**src/rtl/bsg_core_intf_trace_rom.sv**
```systemverilog
// bsg_core_intf_trace_rom: per-core trace programs for the core-interface trace replay.
// Each send entry is followed by its receive/compare entry, and a done entry ends the program.
// Addresses past the done entry also read as done, so the replay halts safely.
// Optional sticky out-of-bounds flag: define TRACE_ROM_BOUNDS_CHECK_EN.
module bsg_core_intf_trace_rom #(
  parameter int unsigned width_p      = 74,
  parameter int unsigned addr_width_p = 15,
  parameter int unsigned core_id_p    = 0
) (
  input  logic                    clk_i,
  input  logic                    nreset_i,
  input  logic [addr_width_p-1:0] addr_i,
  output logic [width_p-1:0]      data_o,
  output logic                    oob_o
);

  localparam int unsigned entry_width_lp = 74;
  localparam int unsigned last_idx_lp    = (core_id_p == 0) ? 6 : 4;

  localparam logic [3:0] op_send_lp = 4'b0000;
  localparam logic [3:0] op_recv_lp = 4'b0001;
  localparam logic [3:0] op_done_lp = 4'b0010;

  localparam logic [73:0] done_entry_lp = {op_done_lp, 70'b0};

  // Reject unsupported configurations at elaboration
  if (width_p != entry_width_lp) begin : g_bad_width
    $error("bsg_core_intf_trace_rom: width_p must be 74");
  end
  if (core_id_p > 2) begin : g_bad_core
    $error("bsg_core_intf_trace_rom: core_id_p must be 0, 1 or 2");
  end

  // Send: packet right-aligned as {lr, sc, we, addr, wdata}; top payload bits zero
  function automatic logic [73:0] send_entry(input logic we, input logic [31:0] addr,
                                             input logic [31:0] wdata);
    return {op_send_lp, 3'b000, 1'b0, 1'b0, we, addr, wdata};
  endfunction

  // Receive: expected read data zero-extended to the payload width
  function automatic logic [73:0] recv_entry(input logic [31:0] rdata);
    return {op_recv_lp, 38'b0, rdata};
  endfunction

  logic [73:0] entry;

  // Combinational ROM lookup, independent of clock and reset
  always_comb begin
    entry = done_entry_lp;
    if (core_id_p == 0) begin
      case (addr_i)
        addr_width_p'(0): entry = send_entry(1'b1, 32'h0000_0100, 32'hA0A0_0001);
        addr_width_p'(1): entry = recv_entry(32'hA0A0_0001);
        addr_width_p'(2): entry = send_entry(1'b0, 32'h0000_0100, 32'h0000_0000);
        addr_width_p'(3): entry = recv_entry(32'hA0A0_0001);
        addr_width_p'(4): entry = send_entry(1'b1, 32'h0000_0140, 32'h0000_00C0);
        addr_width_p'(5): entry = recv_entry(32'h0000_00C0);
        default:          entry = done_entry_lp;
      endcase
    end else if (core_id_p == 1) begin
      case (addr_i)
        addr_width_p'(0): entry = send_entry(1'b1, 32'h0000_0200, 32'hB1B1_0002);
        addr_width_p'(1): entry = recv_entry(32'hB1B1_0002);
        addr_width_p'(2): entry = send_entry(1'b0, 32'h0000_0200, 32'h0000_0000);
        addr_width_p'(3): entry = recv_entry(32'hB1B1_0002);
        default:          entry = done_entry_lp;
      endcase
    end else begin
      case (addr_i)
        addr_width_p'(0): entry = send_entry(1'b1, 32'h0000_0300, 32'hC2C2_0003);
        addr_width_p'(1): entry = recv_entry(32'hC2C2_0003);
        addr_width_p'(2): entry = send_entry(1'b0, 32'h0000_0300, 32'h0000_0000);
        addr_width_p'(3): entry = recv_entry(32'hC2C2_0003);
        default:          entry = done_entry_lp;
      endcase
    end
  end

  assign data_o = width_p'(entry);

`ifdef TRACE_ROM_BOUNDS_CHECK_EN
  logic past_end;
  logic oob_r;

  assign past_end = (addr_i > addr_width_p'(last_idx_lp));

  // Sticky out-of-bounds flag; reset wins over a same-cycle detection
  always_ff @(posedge clk_i) begin
    if (!nreset_i) begin
      oob_r <= 1'b0;
    end else if (past_end) begin
      oob_r <= 1'b1;
`ifndef SYNTHESIS
      if (!oob_r) $error("bsg_core_intf_trace_rom: address past end of trace program");
`endif
    end
  end

  assign oob_o = oob_r;
`else
  logic unused_clk_rst;

  assign unused_clk_rst = clk_i & nreset_i;
  assign oob_o          = 1'b0;
`endif

endmodule

```
**config.mk**
```make
export PLATFORM = asap7
export DESIGN_NAME = bsg_core_intf_trace_rom
export DESIGN_NICKNAME = d
export VERILOG_FILES = /design/src/rtl/bsg_core_intf_trace_rom.sv
export SDC_FILE = /design/constraint.sdc
export NUM_CORES = 1
export LEC_CHECK = 0
export BUFFER_PORTS_ARGS = -buffer_cell BUFx2_ASAP7_75t_R
export CORE_MARGIN = 1.2
export CORE_UTILIZATION = 32
export CORNER = BC
export DETAILED_ROUTE_END_ITERATION = 8
export PLACE_DENSITY = 0.86
export SLEW_MARGIN = 20
export SYNTH_ARGS = -nofsm -noshare
export SYNTH_HDL_FRONTEND = slang
export SYNTH_SLANG_ARGS = --single-unit
```
**constraint.sdc**
```tcl
# times in ps, capacitances in fF
create_clock -name vclk -period 170
set_input_delay 34 -clock vclk [all_inputs]
set_output_delay 34 -clock vclk [all_outputs]
set_load 2 [all_outputs]
```
After elaboration in Yosys (flattened, before gate mapping). Cells that the tools add are included.

Bits in latches: 0. Logic and storage cells: 8. Memories: 0. Memory bits (writable): 0. Memory bits (read-only): 0. Output and inout bits: 75. Bits in registers: 0. Input bits: 17.

Div/mod/pow operators: 0. Eq/ne operators: 5. $lt $le $gt $ge: 0. Multiplexer cells: 1. $add $sub $neg: 0. Shifts and indexed selects: 0. Reduce and logical (&&, ||, !) cells: 2. Bitwise gates (word level): 0. Multiply operators: 0.

Operators by type and width (count): $pmux W72 S5 (1); $eq A15 B2 Y1 const B (2); $eq A15 B3 Y1 const B (2); $eq A15 B1 Y1 const B (1); $logic_not A15 Y1 (1); $reduce_or A2 Y1 (1).

Longest topological paths before layout. Gate-level depths: netlist (run 1).

Word-level depth: 3. Depth in mapped cells: 4. Gate-level depth less buffers: 3.

Worst setup path before layout (run 1). OpenSTA, ideal clock, no wires.

Path type: input to output. Start point: input addr_i[14]. End point: output data_o[21]. Data required time: 136.0 ps. Path buffers: 1. Data arrival time: 131.5 ps. Cell stages on the path: 4. Setup slack: 4.5 ps. Cell sequence: OR4x1 NOR2x2 AND3x1 BUFx2.

Word-level cells in the longest chain between the ends: 3. Elaborated cells on any way between the ends: 8. Those cells by class: eq/ne (5); mux (1); reduce/logical (2).

Ends and longest elaborated chain: start: declaration (line 12) `input logic [addr_width_p-1:0] addr_i,`; $eq A15 B2 Y1 or $eq A15 B1 Y1 (tied branches) (line 51) `case (addr_i)`; $reduce_or A2 Y1 (no line); $pmux W72 S5 * (line 51); end: declaration (line 13) `output logic [width_p-1:0] data_o,`.

Every way passes the cells marked *; elsewhere a longest branch is shown, timed or not.

Worst setup path in the final report (run 1).
Start point: input addr_i[8]. End point: output data_o[7].

The elaborated chain is that of the path after synthesis.

==> results of run 1 <==
-- through the flow --
stage | std cells | TNS, ps | worst slack (ps) | hold WS [ps]
2_1_floorplan | 148 | 0 | 4.52 | 81.1
3_3_place_gp | 141 | -20.8 | -3.54 | 109
3_5_place_dp | 141 | -23.8 | -4.05 | 109
4_1_cts | 141 | -5.56 | -1.16 | 107
5_1_grt | 141 | -2.95 | -1.58 | 113
6_report | 141 | 0 | 0.817 | 112
-- power groups by stage --
stage | logic (mW) | registers, mW | clock network (mW)
detailed placement | 0.0374 | 0 | 0
CTS | 0.0376 | 0 | 0
floorplan | 0.0584 | 0 | 0
finish | 0.0419 | 0 | 0
global route | 0.0448 | 0 | 0
global placement | 0.0374 | 0 | 0
-- cell usage in the layout (no fill, tap or decap), drive strengths merged --
master  count
AND3        1
AND4        3
NAND2       1
NAND3       1
BUF        29
AOI21       1
AND2        1
NOR2        2
TIELO      63
INV         2
NOR3        1
AND5        2
OR4         2
-- critical path: stages --
cell and delay, ps:
BUFx6f_ASAP7_75t_R 9, OR4x1_ASAP7_75t_R 31, NOR2x2_ASAP7_75t_R 17, AND4x1_ASAP7_75t_R 27, BUFx3_ASAP7_75t_R 16
-- what timing repair did --
action	CTS	global route
resized for setup	6	11
cloned	0	0
setup endpoints to repair	9	9
pin swaps	1	6
-- routing by layer --
| layer | GRT usage | up-vias |
|---|---|---|
| M6 | 0 | 0 |
| M4 | 0.0400 | 35 |
| M2 | 0.0746 | 230 |
| M3 | 0.0491 | 95 |
| M7 | 0 | - |
| M5 | 0.0427 | 0 |
| M1 | - | 191 |
-- final cells by class --
type | count | area share
Tie cell | 63 | 0.329
Timing Repair Buffer | 29 | 0.293
Multi-Input combinational cell | 15 | 0.256
Tap cell | 32 | 0.111
Inverter | 2 | 0.0105
-- logic make-up after synthesis --
family / Yosys count / synth area share
buffers and inverters: 70 / 0.709
AOI/OAI and AO/OA: 1 / 0.0164
other: 1 / 0.00615
and+or+nand+nor: 14 / 0.268
-- how the worst max path moves through the flow --
stage               slack (ps)  cells after the start          to  startpoint
finish                     0.8                      5   data_o[7]   addr_i[8]
global route                -2                      5   data_o[7]  addr_i[14]
CTS                         -1                      5   data_o[0]  addr_i[13]
detailed placement          -4                      5   data_o[0]  addr_i[14]
global placement            -4                      5  data_o[21]  addr_i[14]
floorplan                    5                      4  data_o[21]  addr_i[14]
==> metrics.txt, run 1 <==
maximum fanout along the worst path=7; slew at the pin closest to its max-slew limit=25.7 ps; top routing layer in use=M5; # nets final=128; required time of the worst setup path=136 ps; number of antenna cells inserted=0; FFs & Latches=0; combined area of all synthesized cells=7.12 sq um; number of hold violations in the final report=0; routability congestion estimate=0.461; Power Density=5010 mW/mm^2; leading area contributor after synthesis=BUFx2_ASAP7_75t_R; unrepaired setup endpoints after global routing=true; initial cell density of the core=0.355; cell-internal power=0.0103 mW; final count of negative-setup-slack endpoints=0; share of power burned in combinational logic=1.000; Pwr Total=0.0419 mW; fill count=110; origin of the worst min-delay path=addr_i[2]; area of the core=20.1 sq um; detailed placement HPWL=184 microns; max_slew headroom=0.920; Synth Area per Inst=0.0827 sq um; total detailed-routing wirelength=195 microns; clock buffers=0; average detailed-routed wire length per instance=1.38 microns; setup bufs post-CTS=0; Boundary Pins=92; count of TritonRoute iterations in the first routing pass=1; total overflow reported by the global router=0; number of routed nets with antenna violations=0; Worst Hold Endpoint=data_o[6]; via-per-instance ratio=3.91; Final Core Density=0.417; outcome=finished clean; largest cells by area after synthesis=BUFx2_ASAP7_75t_R, AND5x2_ASAP7_75t_R, AND4x1_ASAP7_75t_R; post-route M2 wirelength=63 microns; row count=16; share of layout cells above drive strength 1=0.312; Port Buffer Count=27; post-synthesis sequential area ratio=0; Die Y-Extent=7.12 microns; peak clock frequency supported by timing=5910 MHz; area of the die=50.6 sq um; type of the setup path with the least slack=in -> out; detailed-routed wire length on M4=44 microns; area growth from synthesis to layout=17.6%; Design Area, Final=8.37 sq um; leakage=3.35 nW; largest net degree at the start of global routing=8; fraction of post-synthesis cell area in the top cell type by area=0.697; total via count after detailed routing=551; signal arrival time at the worst endpoint=135 ps; total area of multi-input combinational cells=2.14 sq um; dominant cell by count in the synthesized netlist=BUFx2_ASAP7_75t_R; GRT Total Usage=0.0402; count of maximum capacitance violations=0; sequential cell area=0 sq um; M3 Wirelength=55 microns; # DRC=0; Mapped Cells=86; number of cells on the worst hold path=3; net switching power=0.0316 mW; number of hold buffers added after cts=0; Final Cycle Share=0.995; DRC violation total after the first TritonRoute iteration=0; max-slew violation count=0; kind of start point of the critical path=input port; width of the chip=7.12 microns; Worst Setup End Kind=primary output; wire length of the first global-routing pass=258 microns; synth unique cells=14; top cells by count, synth=BUFx2_ASAP7_75t_R, AND4x1_ASAP7_75t_R, AND5x2_ASAP7_75t_R, INVx1_ASAP7_75t_R, OR4x1_ASAP7_75t_R; crit path time final=169 ps; Clock power frac=0; sw frac=0.754; sequential cell fraction of total power=0; Yosys warnings=1; DP Area=7.95 sq um; maximum vdd ir drop=1290 uV; type of the worst min-delay path=in -> out; vias in the first global route=558
No activity file was read; power rests on OpenSTA's default activity.
==> inputs of run 2 (changes only) <==
==> constraint.sdc (replaced) <==
# times in ps, capacitances in fF
create_clock -name vclk -period 170
set_input_delay 25.5 -clock vclk [all_inputs]
set_output_delay 25.5 -clock vclk [all_outputs]
set_load 2 [all_outputs]
==> run 2 against run 1 <==
Compared with the run above: cell area decreased by 7.1%; critical endpoint is now data_o[29]; sequential cell count unchanged; critical path depth unchanged; largest power group unchanged.
==> metrics.txt, run 2 (synthesized netlist as in run 1, its figures left out) <==
outcome=finished clean; width of the chip=7.12 microns (unchanged); routability congestion estimate=0.462 (+0.15%); post-route M2 wirelength=52 microns (-17%); area growth from synthesis to layout=9.22%; FFs & Latches=0 (unchanged); number of routed nets with antenna violations=0 (unchanged); signal arrival time at the worst endpoint=133 ps (-2 ps); via-per-instance ratio=3.68 (-5.9%); area of the die=50.6 sq um (unchanged); peak clock frequency supported by timing=6300 MHz (+6.6%); slew at the pin closest to its max-slew limit=31.2 ps (+5.51 ps); most common cell after layout, fill and taps aside=TIELOx1_ASAP7_75t_R; Port Buffer Count=27 (unchanged); setup bufs post-CTS=0 (unchanged); DP Area=7.77 sq um (-2.2%); area of the core=20.1 sq um (unchanged); Power Density=5020 mW/mm^2 (+0.22%); final count of negative-setup-slack endpoints=0 (unchanged); unrepaired setup endpoints after global routing=false; initial cell density of the core=0.355 (unchanged); kind of start point of the critical path=input port; Final Cycle Share=0.934 (-0.0613); number of hold buffers added after cts=0 (unchanged); Worst Setup End Kind=primary output; row count=16 (unchanged); Pwr Total=0.0390 mW (-6.9%); leakage=2.62 nW (-22%); Die Y-Extent=7.12 microns (unchanged); clock buffers=0 (unchanged); post-route insts no fill=139 (-1.4%); total overflow reported by the global router=0 (unchanged); max-slew violation count=0 (unchanged); # nets final=126 (-1.6%); DRC violation total after the first TritonRoute iteration=7 (+7); vias in the first global route=599 (+7.3%); wire length of the first global-routing pass=277 microns (+7.4%); count of TritonRoute iterations in the first routing pass=2 (+1); most used cells in the layout excluding fill and tap cells=TIELOx1_ASAP7_75t_R, BUFx2_ASAP7_75t_R, AND4x1_ASAP7_75t_R; Boundary Pins=92 (unchanged); number of hold violations in the final report=0 (unchanged); count of cells resized by post-cts repair=0 (-6); total detailed-routing wirelength=197 microns (+1.0%); GRT Total Usage=0.0434 (+0.00317); largest net degree at the start of global routing=8 (unchanged); Design Area, Final=7.77 sq um (-7.1%); type of the setup path with the least slack=in -> out; type of the worst min-delay path=in -> out; number of antenna cells inserted=0 (unchanged); required time of the worst setup path=145 ps (+8 ps); placed cell count=139 (-1.4%); # DRC=0 (unchanged); accumulated negative setup slack=0 ps (unchanged); sequential cell area=0 sq um (unchanged); average detailed-routed wire length per instance=1.42 microns (+2.5%); max_slew headroom=0.902 (-0.0172); fill count=132 (+20%); maximum fanout along the worst path=7 (unchanged); count of maximum capacitance violations=0 (unchanged); share of layout cells above drive strength 1=0.290 (-0.0222); M3 Wirelength=55 microns (unchanged); crit path time final=159 ps (-10.4 ps); detailed placement HPWL=196 microns (+6.4%); maximum vdd ir drop=1000 uV (-23%); detailed-routed wire length on M4=54 microns (+23%); total via count after detailed routing=511 (-7.3%)
-- run 2: through the flow --
step / utilization / worst slack (ps) / hold slack (ps)
final: 0.387 / 11.2 / 92.1
after global routing: 0.387 / 6.51 / 93.7
after CTS: 0.387 / 10.7 / 92.4
after detailed placement: 0.387 / 10.7 / 92.3
after global placement: 0.387 / 12.1 / 91.8
after floorplan: - / 21.5 / 64.1
-- run 2: worst paths after layout --
check	start	to	slack, ps	cells after the start
setup / recovery	addr_i[14]	data_o[29]	11	5
hold / removal	addr_i[0]	data_o[70]	92	3
-- run 2: metal layers --
layer / track usage / up-vias / share of wire
M1: - / 186 / -
M5: 0.0444 / 0 / 0.18
M3: 0.0611 / 90 / 0.28
M6: 0 / 0 / 0
M4: 0.0517 / 35 / 0.27
M2: 0.0652 / 200 / 0.26
M7: 0 / - / 0
-- run 2: critical path, cell delays in order --
cell	delay (ps)
BUFx2_ASAP7_75t_R	11
OR4x1_ASAP7_75t_R	31
NOR2x2_ASAP7_75t_R	17
AND3x1_ASAP7_75t_R	28
BUFx2_ASAP7_75t_R	19
-- run 2: power by group --
group | switching [mW] | internal, mW | total, mW | leakage [nW]
clock | 0 | 0 | 0 | 0
combinational | 0.0315 | 0.00752 | 0.0390 | 2.62
sequential | 0 | 0 | 0 | 0
-- run 2: area by class of cell --
class | instances | area [sq um] | share of cell area
tap | 32 | 0.933 | 0.120
tie | 63 | 2.76 | 0.355
inverter | 2 | 0.0875 | 0.0113
multi-input combinational | 15 | 2.03 | 0.261
timing repair buffer | 27 | 1.97 | 0.253
==> inputs of run 3 (changes only) <==
--- a/config.mk
+++ b/config.mk
@@ -6,12 +6,11 @@
 export NUM_CORES = 1
 export LEC_CHECK = 0
 export BUFFER_PORTS_ARGS = -buffer_cell BUFx2_ASAP7_75t_R
-export CORE_MARGIN = 1.2
 export CORE_UTILIZATION = 32
 export CORNER = BC
 export DETAILED_ROUTE_END_ITERATION = 8
 export PLACE_DENSITY = 0.86
-export SLEW_MARGIN = 20
+export SLEW_MARGIN = 25
 export SYNTH_ARGS = -nofsm -noshare
 export SYNTH_HDL_FRONTEND = slang
 export SYNTH_SLANG_ARGS = --single-unit
==> run 3 against run 2 <==
Compared with the run above: global-route usage fell by 0.83 points; first-iteration DRC count decreased by 57%; power fell by 1.5%; via count decreased by 0.39%; sequential cell count unchanged; sequential share of layout area is the same; worst hold slack got worse by 0.83 ps; wire length decreased by 21%; largest power group unchanged.
==> metrics.txt, run 3 (synthesized netlist as in run 1, its figures left out) <==
area of the core=21.3 sq um (+6.3%); clock buffers=0 (unchanged); Power Density=4910 mW/mm^2 (-2.2%); number of hold violations in the final report=0 (unchanged); Boundary Pins=92 (unchanged); count of maximum capacitance violations=0 (unchanged); average detailed-routed wire length per instance=1.10 microns (-22%); row count=17 (+1); Top cell by count, worst path=BUFx2_ASAP7_75t_R; crit path time final=158 ps (-0.897 ps); width of the chip=6.72 microns (-5.6%); type of the setup path with the least slack=in -> out; kind of start point of the critical path=input port; area growth from synthesis to layout=10.0%; number of antenna cells inserted=0 (unchanged); most common cell after layout, fill and taps aside=TIELOx1_ASAP7_75t_R; number of routed nets with antenna violations=0 (unchanged); routability congestion estimate=0.457 (-0.93%); Worst Setup End Kind=primary output; cell chain of the critical path=BUFx2 -> OR4x1 -> NOR2x2 -> AND3x1 -> BUFx2; leakage=2.62 nW (unchanged); final count of negative-setup-slack endpoints=0 (unchanged); sequential cell area=0 sq um (unchanged); total via count after detailed routing=509 (-0.39%); count of TritonRoute iterations in the first routing pass=2 (unchanged); via-per-instance ratio=3.61 (-1.8%); FFs & Latches=0 (unchanged); peak clock frequency supported by timing=6330 MHz (+0.57%); number of hold buffers added after cts=0 (unchanged); initial cell density of the core=0.334 (-0.0209); count of cells resized by post-cts repair=0 (unchanged); DP Worst Slack=11.3 ps (+0.600 ps); required time of the worst setup path=145 ps (about the same); signal arrival time at the worst endpoint=132 ps (about the same); # DRC=0 (unchanged); max-slew violation count=0 (unchanged); maximum vdd ir drop=1070 uV (+6.4%); Critical Path Slowest Stage Cell=OR4x1_ASAP7_75t_R; Pwr Total=0.0384 mW (-1.5%); # nets final=126 (unchanged); maximum fanout along the worst path=7 (unchanged); accumulated negative setup slack=0 ps (unchanged); delay of the slowest critical-path stage=31 ps (about the same); area of the die=45.1 sq um (-11%); share of layout cells above drive strength 1=0.290 (unchanged); largest net degree at the start of global routing=8 (unchanged); total overflow reported by the global router=0 (unchanged); Design Area, Final=7.83 sq um (+0.75%); PnR worst setup slack=12.1 ps (+0.897 ps); detailed placement HPWL=155 microns (-21%); total detailed-routing wirelength=155 microns (-21%); type of the worst min-delay path=in -> out; Port Buffer Count=27 (unchanged); DP Area=7.83 sq um (+0.75%); number of cells on the worst hold path=3 (unchanged); most used cells in the layout excluding fill and tap cells=TIELOx1_ASAP7_75t_R, BUFx2_ASAP7_75t_R, AND4x1_ASAP7_75t_R; Die Y-Extent=6.72 microns (-5.6%); slew at the pin closest to its max-slew limit=30.8 ps (-0.434 ps); Final Cycle Share=0.929 (-0.00527); outcome=finished clean; DRC violation total after the first TritonRoute iteration=3 (-4); wire length of the first global-routing pass=212 microns (-23%); vias in the first global route=616 (+2.8%); GRT Total Usage=0.0351 (-0.00831); unrepaired setup endpoints after global routing=false; max_slew headroom=0.904 (+0.00135); setup bufs post-CTS=0 (unchanged)
## run 3: cell counts in the layout (fill, tap and decap cells not counted)
No cell type changed its count.
## run 3: per-layer routing
layer | global-route usage | routed length [microns] | up-vias
M7 | 0 | 0 | -
M6 | 0 | 0 | 0
M5 | 0.0507 | 42 | 0
M4 | 0.0515 | 47 | 50
M3 | 0.0440 | 43 | 90
M2 | 0.0385 | 23 | 183
M1 | - | - | 186
## run 3: area by class of cell
cell class	count	area, sq um
fill	130	13.5
tap	34	0.991
multi-input combinational	15	2.03
inverter	2	0.0875
tie	63	2.76
timing repair buffer	27	1.97
## run 3: through the flow
| stage | hold WS [ps] | std cells | utilization |
|---|---|---|---|
| floorplan | 64.1 | 148 | - |
| global placement | 91.3 | 141 | 0.367 |
| detailed placement | 91.3 | 141 | 0.367 |
| CTS | 91.4 | 141 | 0.367 |
| global route | 92.5 | 141 | 0.367 |
| finish | 91.3 | 141 | 0.367 |
## run 3: where the power goes
| part | internal, mW | switching [mW] | leakage (nW) | total (mW) |
|---|---|---|---|---|
| registers | 0 | 0 | 0 | 0 |
| clock network | 0 | 0 | 0 | 0 |
| logic | 0.00752 | 0.0309 | 2.62 | 0.0384 |
## run 3: final timing paths
check | end | slack, ps | start
max | data_o[23] | 12 | addr_i[14]
min | data_o[70] | 91 | addr_i[0]
## run 3: critical path, delay by kind of cell
kind / cells / cell delay [ps]
buf+inv: 2 / 30
simple gates: 3 / 76
